--- src/rtl/uart_prog_pkg.sv ---
// Shared types and constants for the UART program loader.
// UART_PROG_PARITY_EN adds the RX_PARITY state for even-parity frames.
package uart_prog_pkg;

  localparam int          DATA_BITS      = 8;
  localparam int          BYTES_PER_WORD = 4;
  localparam logic [31:0] END_WORD_DEF   = 32'hFFFF_FFFF;

`ifdef UART_PROG_PARITY_EN
  typedef enum logic [2:0] {RX_IDLE, RX_START, RX_DATA, RX_PARITY, RX_STOP} rx_state_t;
`else
  typedef enum logic [2:0] {RX_IDLE, RX_START, RX_DATA, RX_STOP} rx_state_t;
`endif

  typedef enum logic [1:0] {LD_OFF, LD_RECV, LD_WRITE, LD_DONE} ld_state_t;

endpackage

--- src/rtl/uart_prog_if.sv ---
// Instruction-memory write port driven by the program loader.
interface uart_prog_if #(
  parameter int ADDR_W = 12
) ();
  logic              mem_we_o;
  logic [ADDR_W-1:0] mem_addr_o;
  logic [31:0]       mem_wdata_o;

  modport master (output mem_we_o, mem_addr_o, mem_wdata_o);
  modport slave  (input  mem_we_o, mem_addr_o, mem_wdata_o);
endinterface

--- src/rtl/uart_prog_rx.sv ---
// UART byte receiver: two-flop synchronizer, mid-bit sampling, LSB-first 8-bit frames.
// UART_PROG_PARITY_EN selects 8E1 framing; otherwise 8N1.
module uart_prog_rx
  import uart_prog_pkg::*;
#(
  parameter int CLKS_PER_BIT = 347
) (
  input  logic       clk,
  input  logic       rst_l,
  input  logic       rx_i,
  output logic       rx_valid,
  output logic [7:0] rx_byte,
  output logic       rx_err
);

  localparam int               CNT_W   = $clog2(CLKS_PER_BIT);
  localparam logic [CNT_W-1:0] HALF_M1 = CNT_W'(CLKS_PER_BIT / 2 - 1);
  localparam logic [CNT_W-1:0] FULL_M1 = CNT_W'(CLKS_PER_BIT - 1);
  localparam logic [2:0]       LAST_BIT = 3'(DATA_BITS - 1);

  logic             r_meta, r_sync, r_prev;
  rx_state_t        r_state, w_next;
  logic [CNT_W-1:0] r_cnt;
  logic [2:0]       r_bit;
  logic [7:0]       r_shift;
  logic             w_tick, w_fall, w_par_ok, w_stop_ok, w_stop_bad;

  // Synchronizer and previous-value flop idle high so reset never looks like a start edge
  always_ff @(posedge clk or negedge rst_l) begin
    if (!rst_l) begin
      r_meta <= 1'b1;
      r_sync <= 1'b1;
      r_prev <= 1'b1;
    end else begin
      r_meta <= rx_i;
      r_sync <= r_meta;
      r_prev <= r_sync;
    end
  end

  assign w_fall = r_prev & ~r_sync;
  assign w_tick = (r_state == RX_START) ? (r_cnt == HALF_M1) : (r_cnt == FULL_M1);

  always_ff @(posedge clk or negedge rst_l) begin
    if (!rst_l) r_state <= RX_IDLE;
    else        r_state <= w_next;
  end

  always_comb begin
    w_next = r_state;
    case (r_state)
      RX_IDLE:  if (w_fall) w_next = RX_START;
      RX_START: if (w_tick) w_next = r_sync ? RX_IDLE : RX_DATA;
`ifdef UART_PROG_PARITY_EN
      RX_DATA:   if (w_tick && r_bit == LAST_BIT) w_next = RX_PARITY;
      RX_PARITY: if (w_tick) w_next = RX_STOP;
`else
      RX_DATA:  if (w_tick && r_bit == LAST_BIT) w_next = RX_STOP;
`endif
      RX_STOP:  if (w_tick) w_next = RX_IDLE;
      default:  w_next = RX_IDLE;
    endcase
  end

  always_comb begin
    w_stop_ok  = 1'b0;
    w_stop_bad = 1'b0;
    if (r_state == RX_STOP && w_tick) begin
      if (r_sync && w_par_ok) w_stop_ok  = 1'b1;
      else                    w_stop_bad = 1'b1;
    end
  end

`ifdef UART_PROG_PARITY_EN
  logic r_par_ok;

  always_ff @(posedge clk or negedge rst_l) begin
    if (!rst_l)                              r_par_ok <= 1'b1;
    else if (r_state == RX_PARITY && w_tick) r_par_ok <= ((^r_shift) == r_sync);
  end

  assign w_par_ok = r_par_ok;
`else
  assign w_par_ok = 1'b1;
`endif

  always_ff @(posedge clk or negedge rst_l) begin
    if (!rst_l) begin
      r_cnt    <= '0;
      r_bit    <= '0;
      r_shift  <= '0;
      rx_valid <= 1'b0;
      rx_byte  <= '0;
      rx_err   <= 1'b0;
    end else begin
      rx_valid <= w_stop_ok;
      rx_err   <= w_stop_bad;
      if (w_stop_ok) rx_byte <= r_shift;
      if (r_state == RX_IDLE || w_tick) r_cnt <= '0;
      else                              r_cnt <= r_cnt + 1'b1;
      if (r_state == RX_START) r_bit <= '0;
      if (r_state == RX_DATA && w_tick) begin
        r_shift <= {r_sync, r_shift[7:1]};
        r_bit   <= r_bit + 1'b1;
      end
    end
  end

endmodule

--- src/rtl/uart_prog_loader.sv ---
// Serial firmware loader: assembles little-endian words from UART bytes and writes
// them sequentially to instruction memory, holding the core in reset until the end word.
// UART_PROG_PARITY_EN (in uart_prog_rx) enables even-parity framing.
module uart_prog_loader
  import uart_prog_pkg::*;
#(
  parameter int          CLKS_PER_BIT = 347,
  parameter int          ADDR_W       = 12,
  parameter logic [31:0] END_WORD     = END_WORD_DEF
) (
  input  logic        clk,
  input  logic        rst_l,
  input  logic        en_i,
  input  logic        rx_i,
  output logic        ready_o,
  output logic        core_rst_l_o,
  output logic        done_o,
  output logic        err_o,
  uart_prog_if.master mem
);

  localparam int               BCNT_W    = $clog2(BYTES_PER_WORD);
  localparam logic [BCNT_W-1:0] LAST_BYTE = BCNT_W'(BYTES_PER_WORD - 1);

  ld_state_t         r_state, w_next;
  logic              w_rx_valid, w_rx_err;
  logic [7:0]        w_rx_byte;
  logic [BCNT_W-1:0] r_bcnt;
  logic [31:0]       r_word, w_word;
  logic [ADDR_W-1:0] r_idx, r_mem_addr;
  logic [31:0]       r_mem_wdata;
  logic              r_full, r_err;
  logic              w_byte_ok, w_last, w_is_end, w_we;

  uart_prog_rx #(
    .CLKS_PER_BIT (CLKS_PER_BIT)
  ) u_rx (
    .clk      (clk),
    .rst_l    (rst_l),
    .rx_i     (rx_i),
    .rx_valid (w_rx_valid),
    .rx_byte  (w_rx_byte),
    .rx_err   (w_rx_err)
  );

  // A byte landing in the same cycle en_i drops is discarded
  assign w_byte_ok = w_rx_valid && (r_state == LD_RECV) && en_i;
  assign w_last    = w_byte_ok && (r_bcnt == LAST_BYTE);
  assign w_word    = {w_rx_byte, r_word[23:0]};
  assign w_is_end  = (w_word == END_WORD);

  always_ff @(posedge clk or negedge rst_l) begin
    if (!rst_l) r_state <= LD_OFF;
    else        r_state <= w_next;
  end

  always_comb begin
    w_next = r_state;
    case (r_state)
      LD_OFF:   if (en_i) w_next = LD_RECV;
      LD_RECV: begin
        if (!en_i)                      w_next = LD_OFF;
        else if (w_last && w_is_end)    w_next = LD_DONE;
        else if (w_last && !r_full)     w_next = LD_WRITE;
      end
      LD_WRITE: w_next = en_i ? LD_RECV : LD_OFF;
      LD_DONE:  w_next = LD_DONE;
      default:  w_next = LD_OFF;
    endcase
  end

  always_comb begin
    ready_o      = 1'b0;
    w_we         = 1'b0;
    done_o       = 1'b0;
    core_rst_l_o = 1'b0;
    case (r_state)
      LD_RECV:  ready_o = 1'b1;
      LD_WRITE: begin
        ready_o = 1'b1;
        w_we    = 1'b1;
      end
      LD_DONE: begin
        done_o       = 1'b1;
        core_rst_l_o = 1'b1;
      end
      default: ;
    endcase
  end

  // Write address/data are captured with the 4th byte and held until the next write
  always_ff @(posedge clk or negedge rst_l) begin
    if (!rst_l) begin
      r_bcnt      <= '0;
      r_word      <= '0;
      r_idx       <= '0;
      r_full      <= 1'b0;
      r_mem_addr  <= '0;
      r_mem_wdata <= '0;
      r_err       <= 1'b0;
    end else begin
      if ((w_rx_err && r_state != LD_DONE) || (w_last && !w_is_end && r_full))
        r_err <= 1'b1;
      case (r_state)
        LD_RECV: begin
          if (!en_i) begin
            r_bcnt <= '0;
            r_word <= '0;
            r_idx  <= '0;
            r_full <= 1'b0;
          end else if (w_byte_ok) begin
            if (w_last) begin
              r_bcnt <= '0;
              r_word <= '0;
              if (!w_is_end && !r_full) begin
                r_mem_addr  <= r_idx;
                r_mem_wdata <= w_word;
              end
            end else begin
              r_word[{r_bcnt, 3'b000} +: 8] <= w_rx_byte;
              r_bcnt                        <= r_bcnt + 1'b1;
            end
          end
        end
        LD_WRITE: begin
          if (!en_i) begin
            r_bcnt <= '0;
            r_word <= '0;
            r_idx  <= '0;
            r_full <= 1'b0;
          end else begin
            r_idx <= r_idx + 1'b1;
            if (r_idx == '1) r_full <= 1'b1;
          end
        end
        default: ;
      endcase
    end
  end

  assign mem.mem_we_o    = w_we;
  assign mem.mem_addr_o  = r_mem_addr;
  assign mem.mem_wdata_o = r_mem_wdata;
  assign err_o           = r_err;

endmodule

--- src/flat_wrapper.sv ---
// flat-port wrapper written by rule: the top's interface ports become plain ports
module uart_prog_loader_flat import uart_prog_pkg::*;
#(
  parameter int          CLKS_PER_BIT = 347,
  parameter int          ADDR_W       = 12,
  parameter logic [31:0] END_WORD     = END_WORD_DEF
)
  (clk, rst_l, en_i, rx_i, ready_o, core_rst_l_o, done_o, err_o, mem_mem_we_o, mem_mem_addr_o, mem_mem_wdata_o);
  uart_prog_if #(.ADDR_W(ADDR_W)) mem_i ();
  input  logic clk;
  input  logic rst_l;
  input  logic en_i;
  input  logic rx_i;
  output logic ready_o;
  output logic core_rst_l_o;
  output logic done_o;
  output logic err_o;
  output wire logic [$bits(mem_i.mem_we_o)-1:0] mem_mem_we_o;
  output wire logic [$bits(mem_i.mem_addr_o)-1:0] mem_mem_addr_o;
  output wire logic [$bits(mem_i.mem_wdata_o)-1:0] mem_mem_wdata_o;
  assign mem_mem_we_o = mem_i.mem_we_o;
  assign mem_mem_addr_o = mem_i.mem_addr_o;
  assign mem_mem_wdata_o = mem_i.mem_wdata_o;
  uart_prog_loader #(.CLKS_PER_BIT(CLKS_PER_BIT), .ADDR_W(ADDR_W), .END_WORD(END_WORD)) u_core (.clk(clk), .rst_l(rst_l), .en_i(en_i), .rx_i(rx_i), .ready_o(ready_o), .core_rst_l_o(core_rst_l_o), .done_o(done_o), .err_o(err_o), .mem(mem_i));
endmodule
--- config.mk ---
export PLATFORM = ihp-sg13g2
export DESIGN_NAME = uart_prog_loader_flat
export DESIGN_NICKNAME = d
export VERILOG_FILES = /design/src/rtl/uart_prog_pkg.sv /design/src/rtl/uart_prog_if.sv /design/src/rtl/uart_prog_rx.sv /design/src/rtl/uart_prog_loader.sv /design/src/flat_wrapper.sv
export SDC_FILE = /design/constraint.sdc
export NUM_CORES = 1
export LEC_CHECK = 0
export ABC_CLOCK_PERIOD_IN_PS = 1700
export BUFFER_PORTS_ARGS = -buffer_cell sg13g2_buf_2
export CORE_ASPECT_RATIO = 0.5
export CORE_MARGIN = 22
export CORE_UTILIZATION = 60
export CTS_BUF_LIST = sg13g2_buf_4 sg13g2_buf_8
export CTS_CLUSTER_DIAMETER = 80
export DETAILED_ROUTE_END_ITERATION = 16
export PLACE_DENSITY_LB_ADDON = 0.05
export SYNTH_ARGS = -nofsm -noshare
export SYNTH_HDL_FRONTEND = slang
export SYNTH_HIERARCHICAL = 1
export SYNTH_SLANG_ARGS = --single-unit
export TNS_END_PERCENT = 1
--- constraint.sdc ---
create_clock -name clk -period 1.7 [get_ports clk]
set_input_delay 0.17 -clock clk [delete_from_list [all_inputs] [get_ports clk]]
set_output_delay 0.17 -clock clk [all_outputs]
set_load 0.02 [all_outputs]
==> impl_results.md, run 1 <==
* Kind of end point of the critical path: flip-flop
* Mean routed wirelength per cell at 27.7 µm
* Row count at 23
* Final routed DRC violation total at 0
* Die H at 135 µm
* Synth Net Count at 476
* Cell type with the largest total area after synthesis: sg13g2_dfrbpq_1
* Number of global-route vias before repair at 3958
* Cells after Synth at 472
* Cell with the largest stage delay on the worst path: sg13g2_a221oi_1
* Largest fanout on the critical path at 8
* CP Data Required Time at 1.88 ns
* Largest buffer count on any clock path at 3
* Placed insts at 545
* Count of cells resized by post-cts repair at 0
* Peak supply drop at 8530 µV
* Max-fanout violation count at 1
* Worst Skew at 0.00683 ns
* Number of hold violations in the final report at 0
* Count leader, synth: sg13g2_dfrbpq_1
* Area of the core at 15900 µm²
* Power Dens Cells at 635 nW/µm²
* Achievable Freq at 691 MHz
* Share of the synthesized area in the top cell type at 59.3%
* Residual antenna-violating net count after detailed routing at 0
* Number of synthesized register bits at 121
* Initial standard-cell utilization of the core at 63.1%
* Critical path launch point type: flip-flop
* First-pass GRT wire length at 26500 µm
* X dimension of the die at 227 µm
* Worst Path Class, Setup: reg2reg
* Detailed placer's ending HPWL at 11800 µm
* Count of pins on the block boundary at 53
* Final #Nets at 601
* Number of buffers and inverters on the critical path at 1
* Synthesized area divided by synthesized cell count at 21.2 µm²
* Worst-case hold slack at 0.118 ns
* Main synth FF type: sg13g2_dfrbpq_1
* Latest clock arrival within the worst-skew pair at 0.30 ns
* CTS Root Cell: sg13g2_buf_8
* Port buffer count at 52
* Setup WS post-layout at 0.253 ns
* Fin util at 73.0%
* RSZ-0062 raised after global routing: false
* Number of inserted diodes at 0
* Number of max-slew violations in the final report at 0
* CP delay by family, top: simple AND/OR/NAND/NOR gates
* # Max-Cap Violations at 0
* Clock sinks at 121
* Cell area after layout at 11600 µm²
* Final critical-path required period at 1.45 ns
* Area post-placement at 10400 µm²
* WL final at 16700 µm
* Top cells by instance count after synthesis: sg13g2_dfrbpq_1, sg13g2_mux2_1, sg13g2_o21ai_1
* Worst slew slack as a fraction of its limit at 82.7%
* Pre-CTS setup slack at 0.269 ns
* YS warnings at 5
* Post-CTS setup buffer count at 0
* Aggregate global-route resource usage at 7.43%
* Setup TNS at 0 ns
* Ratio of final minimum period to clock period at 85.1%
* Final cell count without fillers at 602
* Via density per instance at 6.25
* Post-synthesis cell type count at 35
* Total global routing overflow at 0
* PnR Total Power at 7.35 mW
* Count of filler cells inserted in the layout at 677
* Share of post-route cells with drive strength above 1 at 19.9%
* Number of antenna violations at the first check in global routing at 0
* Main area contributors after synthesis: sg13g2_dfrbpq_1, sg13g2_mux2_1, sg13g2_o21ai_1
* Actual slew at the worst max-slew pin at 0.434 ns
* Pin count of the biggest net entering global routing at 17
* CTS tree: built
* Failing checks: fanout limit
* CP arrival at 1.62 ns
* Clock-pin slew of the registers on the worst-case setup and hold paths at 0.02 ns
* Cell area after technology mapping at 10000 µm²
* Tapcell Cnt at 0
* Result of the run: complete, but fails checks
* Sequential-to-total area share from yosys stat at 59.3%
* Pre-Repair DR Iteration Count at 4
* Number of H-tree levels at 5
* # setup viols final at 0
* Worst stage delay on the critical path at 0.30 ns
* Die footprint at 30700 µm²
* Overall via count from detail_route at 3764
* Gp weighted congestion at 0.490
* Ordered cell list for the critical path: and2_1 > nand4_1 > a221oi_1 > nand3_1 > buf_1 > mux2_1
* Leakage power figure at 350 nW
* Class of the worst hold path: in2async
* First-iteration detailed-routing DRC count at 254
* Post-synthesis to final-layout area growth at 15.8%
* Number of clock buffers inserted by TritonCTS at 49
[flip-flops by register name, indices dropped and copies added (netlist names), 2 cells and up]
register                flops
u_core/u_rx/rx_byte         8
u_core/u_rx/r_bit           3
u_core/r_idx               12
u_core/u_rx/r_cnt           9
u_core/mem.mem_wdata_o     32
u_core/r_word              24
u_core/mem.mem_addr_o      12
u_core/u_rx/r_state         2
u_core/u_rx/r_shift         8
u_core/r_state              2
u_core/r_bcnt               2
[repair_timing]
action / 4_1_cts / 5_1_grt
setup endpoints to repair: 0 / 0
endpoints found under the hold margin: 1 / 0
hold buffers: 1 / 0
[worst paths after layout]
check,start,end,slack [ns],depth (start not counted)
setup reg to reg,u_core/u_rx/r_cnt[1],u_core/u_rx/rx_byte[6],0.25,6
min in group clk,en_i,u_core/r_idx[11],0.12,3
max in group asynchronous,rst_l,u_core/mem.mem_wdata_o[22],1.03,3
hold / removal,rst_l,u_core/u_rx/r_cnt[1],0.12,1
setup / recovery,u_core/u_rx/r_cnt[1],u_core/u_rx/rx_byte[6],0.25,6
hold reg to reg,u_core/u_rx/r_meta,u_core/u_rx/r_sync,0.21,0
[report_power, final]
part / internal (mW) / switching, mW / total (mW)
Combinational: 0.0884 / 0.132 / 0.221
Clock: 2.11 / 0.987 / 3.10
Sequential: 3.97 / 0.0632 / 4.03
Total: 6.17 / 1.18 / 7.35
[layer usage]
metal / vias to the layer above / wire (µm) / track usage, %
Metal1: 1991 / - / -
Metal2: 1739 / 9050 / 18.5
Metal3: 34 / 7460 / 12.1
Metal4: 0 / 178 / 0
Metal5: - / 0 / 0
[logic make-up after synthesis]
logic type,Yosys count,synth area share [%]
compound gates,80,8.18
buf+inv,56,6.37
flops,121,59.3
simple gates,143,13.5
mux,63,11.4
xor+xnor,9,1.31
[placed cells by master, fill, tap and decap left out, types with 2 or more instances in the layout]
cell type and n:
sg13g2_nand2_1 35, sg13g2_nor4_1 3, sg13g2_nand4_1 13, sg13g2_buf_2 55, sg13g2_and2_1 14, sg13g2_dfrbpq_1 121
sg13g2_inv_1 39, sg13g2_mux2_1 63, sg13g2_nor2b_1 7, sg13g2_nand2b_1 5, sg13g2_a22oi_1 3, sg13g2_nor2b_2 2
sg13g2_nor2_1 21, sg13g2_buf_8 49, sg13g2_a21oi_1 14, sg13g2_a21o_1 21, sg13g2_nor4_2 5, sg13g2_nand3_1 13
sg13g2_buf_4 4, sg13g2_buf_1 38, sg13g2_or2_1 2, sg13g2_nor3_1 13, sg13g2_xor2_1 4, sg13g2_xnor2_1 5
sg13g2_o21ai_1 40, sg13g2_and4_1 3
[final cells by class]
class	count	area (µm²)	share of cell area, %
flip-flops and latches	121	5930	51.2
multi-input cells	295	3440	29.7
clock buffers	49	1160	9.98
repair buffers	98	849	7.33
inverters	32	174	1.50
clock inverters	7	38.1	0.329
Power figures use the tool's default switching activity.
==> run 2: changes to the inputs <==
--- a/config.mk
+++ b/config.mk
@@ -5,11 +5,12 @@
 export SDC_FILE = /design/constraint.sdc
 export NUM_CORES = 1
 export LEC_CHECK = 0
+export ABC_AREA = 1
 export ABC_CLOCK_PERIOD_IN_PS = 1700
 export BUFFER_PORTS_ARGS = -buffer_cell sg13g2_buf_2
 export CORE_ASPECT_RATIO = 0.5
 export CORE_MARGIN = 22
-export CORE_UTILIZATION = 60
+export CORE_UTILIZATION = 40
 export CTS_BUF_LIST = sg13g2_buf_4 sg13g2_buf_8
 export CTS_CLUSTER_DIAMETER = 80
 export DETAILED_ROUTE_END_ITERATION = 16
==> run 2 against run 1 <==
Effect of this change: the flow still finishes with violations (fanout limit); clock skew barely moved; synthesized cell count rose by 17%; synthesized area fell by 4.2%; register-to-register slack barely moved.
==> impl_results.md, run 2 <==
* Leakage power figure at 785 nW (+120%)
* Metal3 wirelength from detailed routing at 7960 µm (+6.7%)
* Synth Net Count at 558 (+17%)
* Number of synthesized register bits at 121 (unchanged)
* Actual slew at the worst max-slew pin at 0.312 ns (-0.122 ns)
* Die H at 153 µm (+13%)
* Peak supply drop at 7550 µV (-11%)
* Result of the run: complete, but fails checks
* Mean routed wirelength per cell at 24.9 µm (-10%)
* Compound-cell area share of the yosys netlist at 9.61% (+1.4 points)
* Overall via count from detail_route at 4090 (+8.7%)
* Synthesized area divided by synthesized cell count at 17.3 µm² (-18%)
* Setup TNS at 0 ns (unchanged)
* CTS Root Cell: sg13g2_buf_8
* Cell area after technology mapping at 9590 µm² (-4.2%)
* Detailed placer's ending HPWL at 13000 µm (+10%)
* Setup WS post-layout at 0.253 ns (-0.0000940 ns)
* Parity-gate share of the synthesized area counting xor and xnor cells at 0.303% (-1.0 points)
* Largest buffer count on any clock path at 3 (unchanged)
* Most common cell after layout, fill and taps aside: sg13g2_dfrbpq_1
* Final cell count without fillers at 701 (+16%)
* Post-synthesis cell type count at 29 (-17%)
* Critical path launch point type: flip-flop
* Total global routing overflow at 0 (unchanged)
* CP arrival at 1.61 ns (about the same)
* Cell type with the largest total area after synthesis: sg13g2_dfrbpq_1
* Fin util at 49.9% (-23 points)
* Post-CTS setup buffer count at 0 (unchanged)
* Share of the synthesized area in the top cell type at 61.8% (+2.6 points)
* Main synth FF type: sg13g2_dfrbpq_1
* First-pass GRT wire length at 28100 µm (+5.8%)
* Residual antenna-violating net count after detailed routing at 0 (unchanged)
* Aggregate global-route resource usage at 5.90% (-1.5 points)
* Failing checks: fanout limit
* Worst-case hold slack at 0.105 ns (-0.0128 ns)
* Number of inserted diodes at 0 (unchanged)
* Pre-Repair DR Iteration Count at 4 (unchanged)
* Achievable Freq at 691 MHz (about the same)
* Sequential-to-total area share from yosys stat at 61.8% (+2.6 points)
* Gp weighted congestion at 0.466 (-5.0%)
* Tapcell Cnt at 0 (unchanged)
* Initial standard-cell utilization of the core at 41.5% (-22 points)
* YS warnings at 5 (unchanged)
* Clock-pin slew of the registers on the worst-case setup and hold paths at 0.02 ns (about the same)
* Fraction of the mapped netlist area in simple logic gates at 20.1% (+6.7 points)
* Number of antenna violations at the first check in global routing at 0 (unchanged)
* Port buffer count at 52 (unchanged)
* Combinational family with the most area after synthesis: simple AND/OR/NAND/NOR gates
* Ratio of final minimum period to clock period at 85.1% (about the same)
* Number of max-slew violations in the final report at 0 (unchanged)
* Number of H-tree levels at 5 (unchanged)
* Number of hold violations in the final report at 0 (unchanged)
* Metal4 wire length at 123 µm (-31%)
* First-iteration detailed-routing DRC count at 121 (-52%)
* Die footprint at 40400 µm² (+32%)
* Portion of netlist area occupied by mux cells at 1.70% (-9.7 points)
* Final routed DRC violation total at 0 (unchanged)
* # Max-Cap Violations at 0 (unchanged)
* Pre-CTS setup slack at 0.134 ns (-0.135 ns)
* DRT Metal2 WL at 9360 µm (+3.5%)
* # setup viols final at 0 (unchanged)
* Power Dens Cells at 708 nW/µm² (+12%)
* Count of pins on the block boundary at 53 (unchanged)
* Class of the worst hold path: in2async
* CTS tree: built
* WL final at 17400 µm (+4.6%)
* Placed insts at 644 (+18%)
* Flip-flop count of the largest register, all copies and words added at 32 (unchanged)
* Max-fanout violation count at 1 (unchanged)
* Largest fanout on the critical path at 8 (unchanged)
* Count of filler cells inserted in the layout at 1347 (+99%)
* Cells after Synth at 554 (+17%)
* Area of the core at 23100 µm² (+46%)
* Top cells by instance count after synthesis: sg13g2_dfrbpq_1, sg13g2_nand2_1, sg13g2_inv_1, sg13g2_o21ai_1, sg13g2_nand3_1
* Highest-count cells in the layout ignoring fill and taps: sg13g2_dfrbpq_1, sg13g2_nand2_1, sg13g2_inv_1
* Kind of end point of the critical path: flip-flop
* Worst Path Class, Setup: reg2reg
* Latest clock arrival within the worst-skew pair at 0.30 ns (about the same)
* Worst Skew at 0.00674 ns (-0.0000905 ns)
* Main area contributors after synthesis: sg13g2_dfrbpq_1, sg13g2_nand2_1, sg13g2_o21ai_1
* CP Data Required Time at 1.87 ns (about the same)
* X dimension of the die at 263 µm (+16%)
* Worst slew slack as a fraction of its limit at 87.6% (+4.8 points)
* Pin count of the biggest net entering global routing at 17 (unchanged)
* RSZ-0062 raised after global routing: false
* Final critical-path required period at 1.45 ns (+0.0000940 ns)
* Post-synthesis to final-layout area growth at 20.2%
* Number of global-route vias before repair at 4421 (+12%)
* Top layer in use: Metal4
* Clock sinks at 121 (unchanged)
* Via density per instance at 5.83 (-6.7%)
* Number of clock buffers inserted by TritonCTS at 49 (unchanged)
* Share of post-route cells with drive strength above 1 at 18.5% (-1.4 points)
* Final #Nets at 700 (+16%)
* Count leader, synth: sg13g2_dfrbpq_1
* Row count at 28 (+22%)
[run 2: changes by cell type after synthesis, moves of 14 or more]
cell | before | now
sg13g2_mux2_1 | 63 | 9
sg13g2_o21ai_1 | 40 | 70
sg13g2_nand3_1 | 13 | 49
sg13g2_a21o_1 | 21 | 0
sg13g2_and2_1 | 14 | 0
sg13g2_nor2_1 | 21 | 42
sg13g2_inv_1 | 32 | 70
sg13g2_nand2_1 | 35 | 88
[run 2: layout make-up]
class / count / area (µm²) / area share (%)
clock inverter: 7 / 38.1 / 0.331
clock buffer: 49 / 1160 / 10.0
timing repair buffer: 108 / 913 / 7.92
multi-input combinational: 340 / 3050 / 26.5
inverter: 76 / 435 / 3.78
sequential: 121 / 5930 / 51.4
[run 2: layer usage]
metal   up-vias  GRT usage [%]
Metal5        -              0
Metal3       25           9.79
Metal2     1846           14.3
Metal4        0              0
Metal1     2219              -
[run 2: final timing paths]
check                                                  end              startpoint  cells past startpoint  slack, ns
min in group clk                         u_core/r_state[1]                    en_i                      3       0.14
worst min register to register          u_core/u_rx/r_sync      u_core/u_rx/r_meta                      0       0.19
worst max-delay path            u_core/mem.mem_wdata_o[14]  u_core/u_rx/rx_byte[3]                      9       0.25
max in group asynchronous        u_core/mem.mem_wdata_o[7]                   rst_l                      3       1.03
worst min-delay path                u_core/u_rx/r_shift[6]                   rst_l                      1       0.10
worst max register to register  u_core/mem.mem_wdata_o[14]  u_core/u_rx/rx_byte[3]                      9       0.25
[run 2: where the power goes]
group	total, mW	switching [mW]	internal [mW]
clock	3.09	0.976	2.11
sequential	4.29	0.134	4.15
combinational	0.781	0.542	0.239
[run 2: metrics by stage]
stage / instance area, µm² / power [mW]
after floorplan: 9590 / 4.83
after detailed placement: 10300 / 5.11
after CTS: 11500 / 8.22
final: 11500 / 8.16
after global routing: 11500 / 8.49
after global placement: 10300 / 5.10
[run 2: worst max-delay path, stage by stage, from the launching register on]
cell and delay (ns):
sg13g2_dfrbpq_1 0.26, sg13g2_nand4_1 0.17, sg13g2_nor4_2 0.21, sg13g2_nand2_1 0.11, sg13g2_nand2_1 0.08, sg13g2_buf_8 0.09, sg13g2_buf_1 0.17, sg13g2_buf_1 0.14
sg13g2_nand2_1 0.05, sg13g2_o21ai_1 0.04
[run 2: timing repair]
action	in CTS	in global routing
resized for setup	0	1
endpoints found under the hold margin	1	0
hold buffers	1	0
endpoints found under the setup margin	0	1
[run 2: cells by family (layout without fill, tap and decap cells)]
| family | after synthesis | in the layout |
|---|---|---|
| buffers and inverters | 93 | 240 |
| flip-flops | 121 | 121 |
| AND/OR/NAND/NOR | 230 | 230 |
| XOR/XNOR | 2 | 2 |
| multiplexers | 9 | 9 |
| AO/OA/AOI/OAI | 99 | 99 |
==> run 3: changes to the inputs <==
--- a/config.mk
+++ b/config.mk
@@ -6,15 +6,15 @@
 export NUM_CORES = 1
 export LEC_CHECK = 0
 export ABC_AREA = 1
-export ABC_CLOCK_PERIOD_IN_PS = 1700
+export ABC_CLOCK_PERIOD_IN_PS = 1550
 export BUFFER_PORTS_ARGS = -buffer_cell sg13g2_buf_2
 export CORE_ASPECT_RATIO = 0.5
 export CORE_MARGIN = 22
 export CORE_UTILIZATION = 40
-export CTS_BUF_LIST = sg13g2_buf_4 sg13g2_buf_8
+export CTS_BUF_LIST = sg13g2_buf_8 sg13g2_buf_16
 export CTS_CLUSTER_DIAMETER = 80
 export DETAILED_ROUTE_END_ITERATION = 16
-export PLACE_DENSITY_LB_ADDON = 0.05
+export PLACE_DENSITY = 0.64
 export SYNTH_ARGS = -nofsm -noshare
 export SYNTH_HDL_FRONTEND = slang
 export SYNTH_HIERARCHICAL = 1
==> constraint.sdc (replaced) <==
create_clock -name clk -period 1.55 [get_ports clk]
set_input_delay 0.155 -clock clk [delete_from_list [all_inputs] [get_ports clk]]
set_output_delay 0.155 -clock clk [all_outputs]
set_load 0.02 [all_outputs]
==> run 3 against run 2 <==
Effect of this change: the run still ends with fanout limit unresolved; total power grew 20%; hold slack lost 0.037 ns; worst setup slack got worse by 0.14 ns; die area stayed put; sequential power rose by 9.3%; clock-buffer cell count is the same; fmax increased by 0.99%; non-clock buffer count is 11 higher; via count increased by 3.6%; critical endpoint is now u_core/mem.mem_wdata_o[23]; largest cell class unchanged; highest routed layer unchanged.
==> impl_results.md, run 3 (same netlist as run 2, synthesis figures left out) <==
* Pin count of the biggest net entering global routing at 17 (unchanged)
* Post-synthesis to final-layout area growth at 24.7%
* Cell with the largest stage delay on the worst path: sg13g2_dfrbpq_1
* Metal3 wirelength from detailed routing at 7420 µm (-6.9%)
* Count of filler cells inserted in the layout at 1269 (-5.8%)
* Power Dens Cells at 822 nW/µm² (+16%)
* Worst stage delay on the critical path at 0.22 ns (-0.04 ns)
* Die H at 153 µm (unchanged)
* Detailed placer's ending HPWL at 12400 µm (-4.5%)
* Result of the run: complete, but fails checks
* Via density per instance at 5.95 (+2.0%)
* Flip-flop count of the largest register, all copies and words added at 32 (unchanged)
* Residual antenna-violating net count after detailed routing at 0 (unchanged)
* Number of buffers and inverters on the critical path at 5 (+2)
* Max-fanout violation count at 1 (unchanged)
* Die footprint at 40400 µm² (unchanged)
* Pre-Repair DR Iteration Count at 4 (unchanged)
* Clock-pin slew of the registers on the worst-case setup and hold paths at 0.02 ns (about the same)
* Number of inserted diodes at 0 (unchanged)
* Kind of end point of the critical path: flip-flop
* Worst slew slack as a fraction of its limit at 87.7% (+0.16 points)
* First-pass GRT wire length at 27000 µm (-3.7%)
* Most common cell after layout, fill and taps aside: sg13g2_dfrbpq_1
* RSZ-0062 raised after global routing: false
* Overall via count from detail_route at 4237 (+3.6%)
* Post-CTS setup buffer count at 0 (unchanged)
* DRT Metal2 WL at 9310 µm (-0.53%)
* Largest buffer count on any clock path at 3 (unchanged)
* Gp weighted congestion at 0.456 (-2.1%)
* Area of the core at 23100 µm² (unchanged)
* Ordered cell list for the critical path: inv_2 > nor2_2 > nand2_2 > nor3_2 > inv_2 > nor2_2 > nand2_1 > buf_8 > buf_2 > buf_1 > o21ai_1
* Actual slew at the worst max-slew pin at 0.308 ns (-0.00409 ns)
* CP delay by family, top: simple AND/OR/NAND/NOR gates
* Ratio of final minimum period to clock period at 92.4% (+7.3 points)
* X dimension of the die at 263 µm (unchanged)
* Crit Reg-Reg Startpoint: u_core/r_state[0]
* Top layer in use: Metal4
* Number of H-tree levels at 5 (unchanged)
* Achievable Freq at 698 MHz (+0.99%)
* Number of clock buffers inserted by TritonCTS at 49 (unchanged)
* Number of hold violations in the final report at 0 (unchanged)
* Aggregate global-route resource usage at 5.70% (-0.21 points)
* CP arrival at 1.66 ns (+0.05 ns)
* Class of the worst hold path: in2reg
* Failing checks: fanout limit
* # setup viols final at 0 (unchanged)
* Number of max-slew violations in the final report at 0 (unchanged)
* Worst Path Class, Setup: reg2reg
* Setup TNS at 0 ns (unchanged)
* Worst hold start: en_i
* PnR Total Power at 9.82 mW (+20%)
* Mean routed wirelength per cell at 24.1 µm (-3.1%)
* Number of global-route vias before repair at 4335 (-1.9%)
* Setup WS post-layout at 0.117 ns (-0.136 ns)
* Final #Nets at 711 (+1.6%)
* WL final at 17200 µm (-1.6%)
* Fin util at 51.7% (+1.9 points)
* Total global routing overflow at 0 (unchanged)
* CTS tree: built
* First element of the critical path: u_core/r_state[0]
* Worst Skew at 0.0113 ns (+0.00454 ns)
* CTS Root Cell: sg13g2_buf_8
* Final critical-path required period at 1.43 ns (-0.0142 ns)
* Clock sinks at 121 (unchanged)
* Initial standard-cell utilization of the core at 41.5% (unchanged)
* Number of antenna violations at the first check in global routing at 0 (unchanged)
* Metal4 wire length at 440 µm (+260%)
* Final routed DRC violation total at 0 (unchanged)
* Tapcell Cnt at 0 (unchanged)
* Count of pins on the block boundary at 53 (unchanged)
* CP Data Required Time at 1.78 ns (-0.09 ns)
* Largest fanout on the critical path at 8 (unchanged)
* Row count at 28 (unchanged)
* Leakage power figure at 777 nW (-0.97%)
* Area post-placement at 10400 µm² (+0.90%)
* # Max-Cap Violations at 0 (unchanged)
* First-iteration detailed-routing DRC count at 223 (+84%)
* Pre-CTS setup slack at 0.141 ns (+0.00688 ns)
* Highest-count cells in the layout ignoring fill and taps: sg13g2_dfrbpq_1, sg13g2_nand2_1, sg13g2_inv_1
* Cell area after layout at 12000 µm² (+3.7%)
* Share of post-route cells with drive strength above 1 at 18.0% (-0.57 points)
* Latest clock arrival within the worst-skew pair at 0.37 ns (+0.07 ns)
* Port buffer count at 52 (unchanged)
* Peak supply drop at 31300 µV (+310%)
* Critical path launch point type: flip-flop
-- run 3: cell count changes in the layout (fill, tap and decap cells not counted) --
cell	previous run	this run
sg13g2_buf_16	0	16
sg13g2_buf_8	50	35
sg13g2_buf_1	49	61
sg13g2_buf_2	57	55
sg13g2_nor4_1	1	2
sg13g2_nor4_2	1	0
-- run 3: path summary, 6_finish.rpt --
check,to,slack (ns),depth (start not counted)
setup / recovery,u_core/mem.mem_wdata_o[23],0.12,11
setup reg to reg,u_core/mem.mem_wdata_o[23],0.12,11
hold / removal,u_core/r_state[1],0.07,3
min in group asynchronous,u_core/u_rx/rx_valid,0.23,2
max in group asynchronous,u_core/mem.mem_wdata_o[18],1.01,3
hold reg to reg,u_core/u_rx/r_sync,0.19,0
-- run 3: area by class of cell --
type	count	area [µm²]	area share [%]
Clock buffer	49	1500	12.6
Inverter	76	435	3.64
Multi-Input combinational cell	340	3040	25.5
Clock inverter	7	38.1	0.319
Timing Repair Buffer	119	1010	8.41
Sequential cell	121	5930	49.6
-- run 3: routing by layer --
metal | vias up | GRT usage, %
Metal5 | - | 0
Metal3 | 84 | 9.20
Metal2 | 1914 | 14.0
Metal4 | 0 | 0.0759
Metal1 | 2239 | -
-- run 3: through the flow --
step | hold slack (ns) | cells
2_1_floorplan | 0.184 | 554
3_3_place_gp | 0.185 | 654
3_5_place_dp | 0.185 | 655
6_report | 0.0673 | 712
4_1_cts | 0.0564 | 712
5_1_grt | 0.0770 | 712
-- run 3: power breakdown --
group	switching [mW]	internal, mW
sequential	0.135	4.55
clock	1.19	3.06
combinational	0.615	0.263
total	1.94	7.88
-- run 3: timing repair --
action | 4_1_cts | 5_1_grt
hold endpoints to repair | 1 | 0
gates resized for setup | 0 | 0
hold buffers | 1 | 0
-- run 3: worst min-delay path, delay by kind of cell --
family	cells	cell delay (ns)
buffers and inverters	1	0.09
AO/OA/AOI/OAI	2	0.15
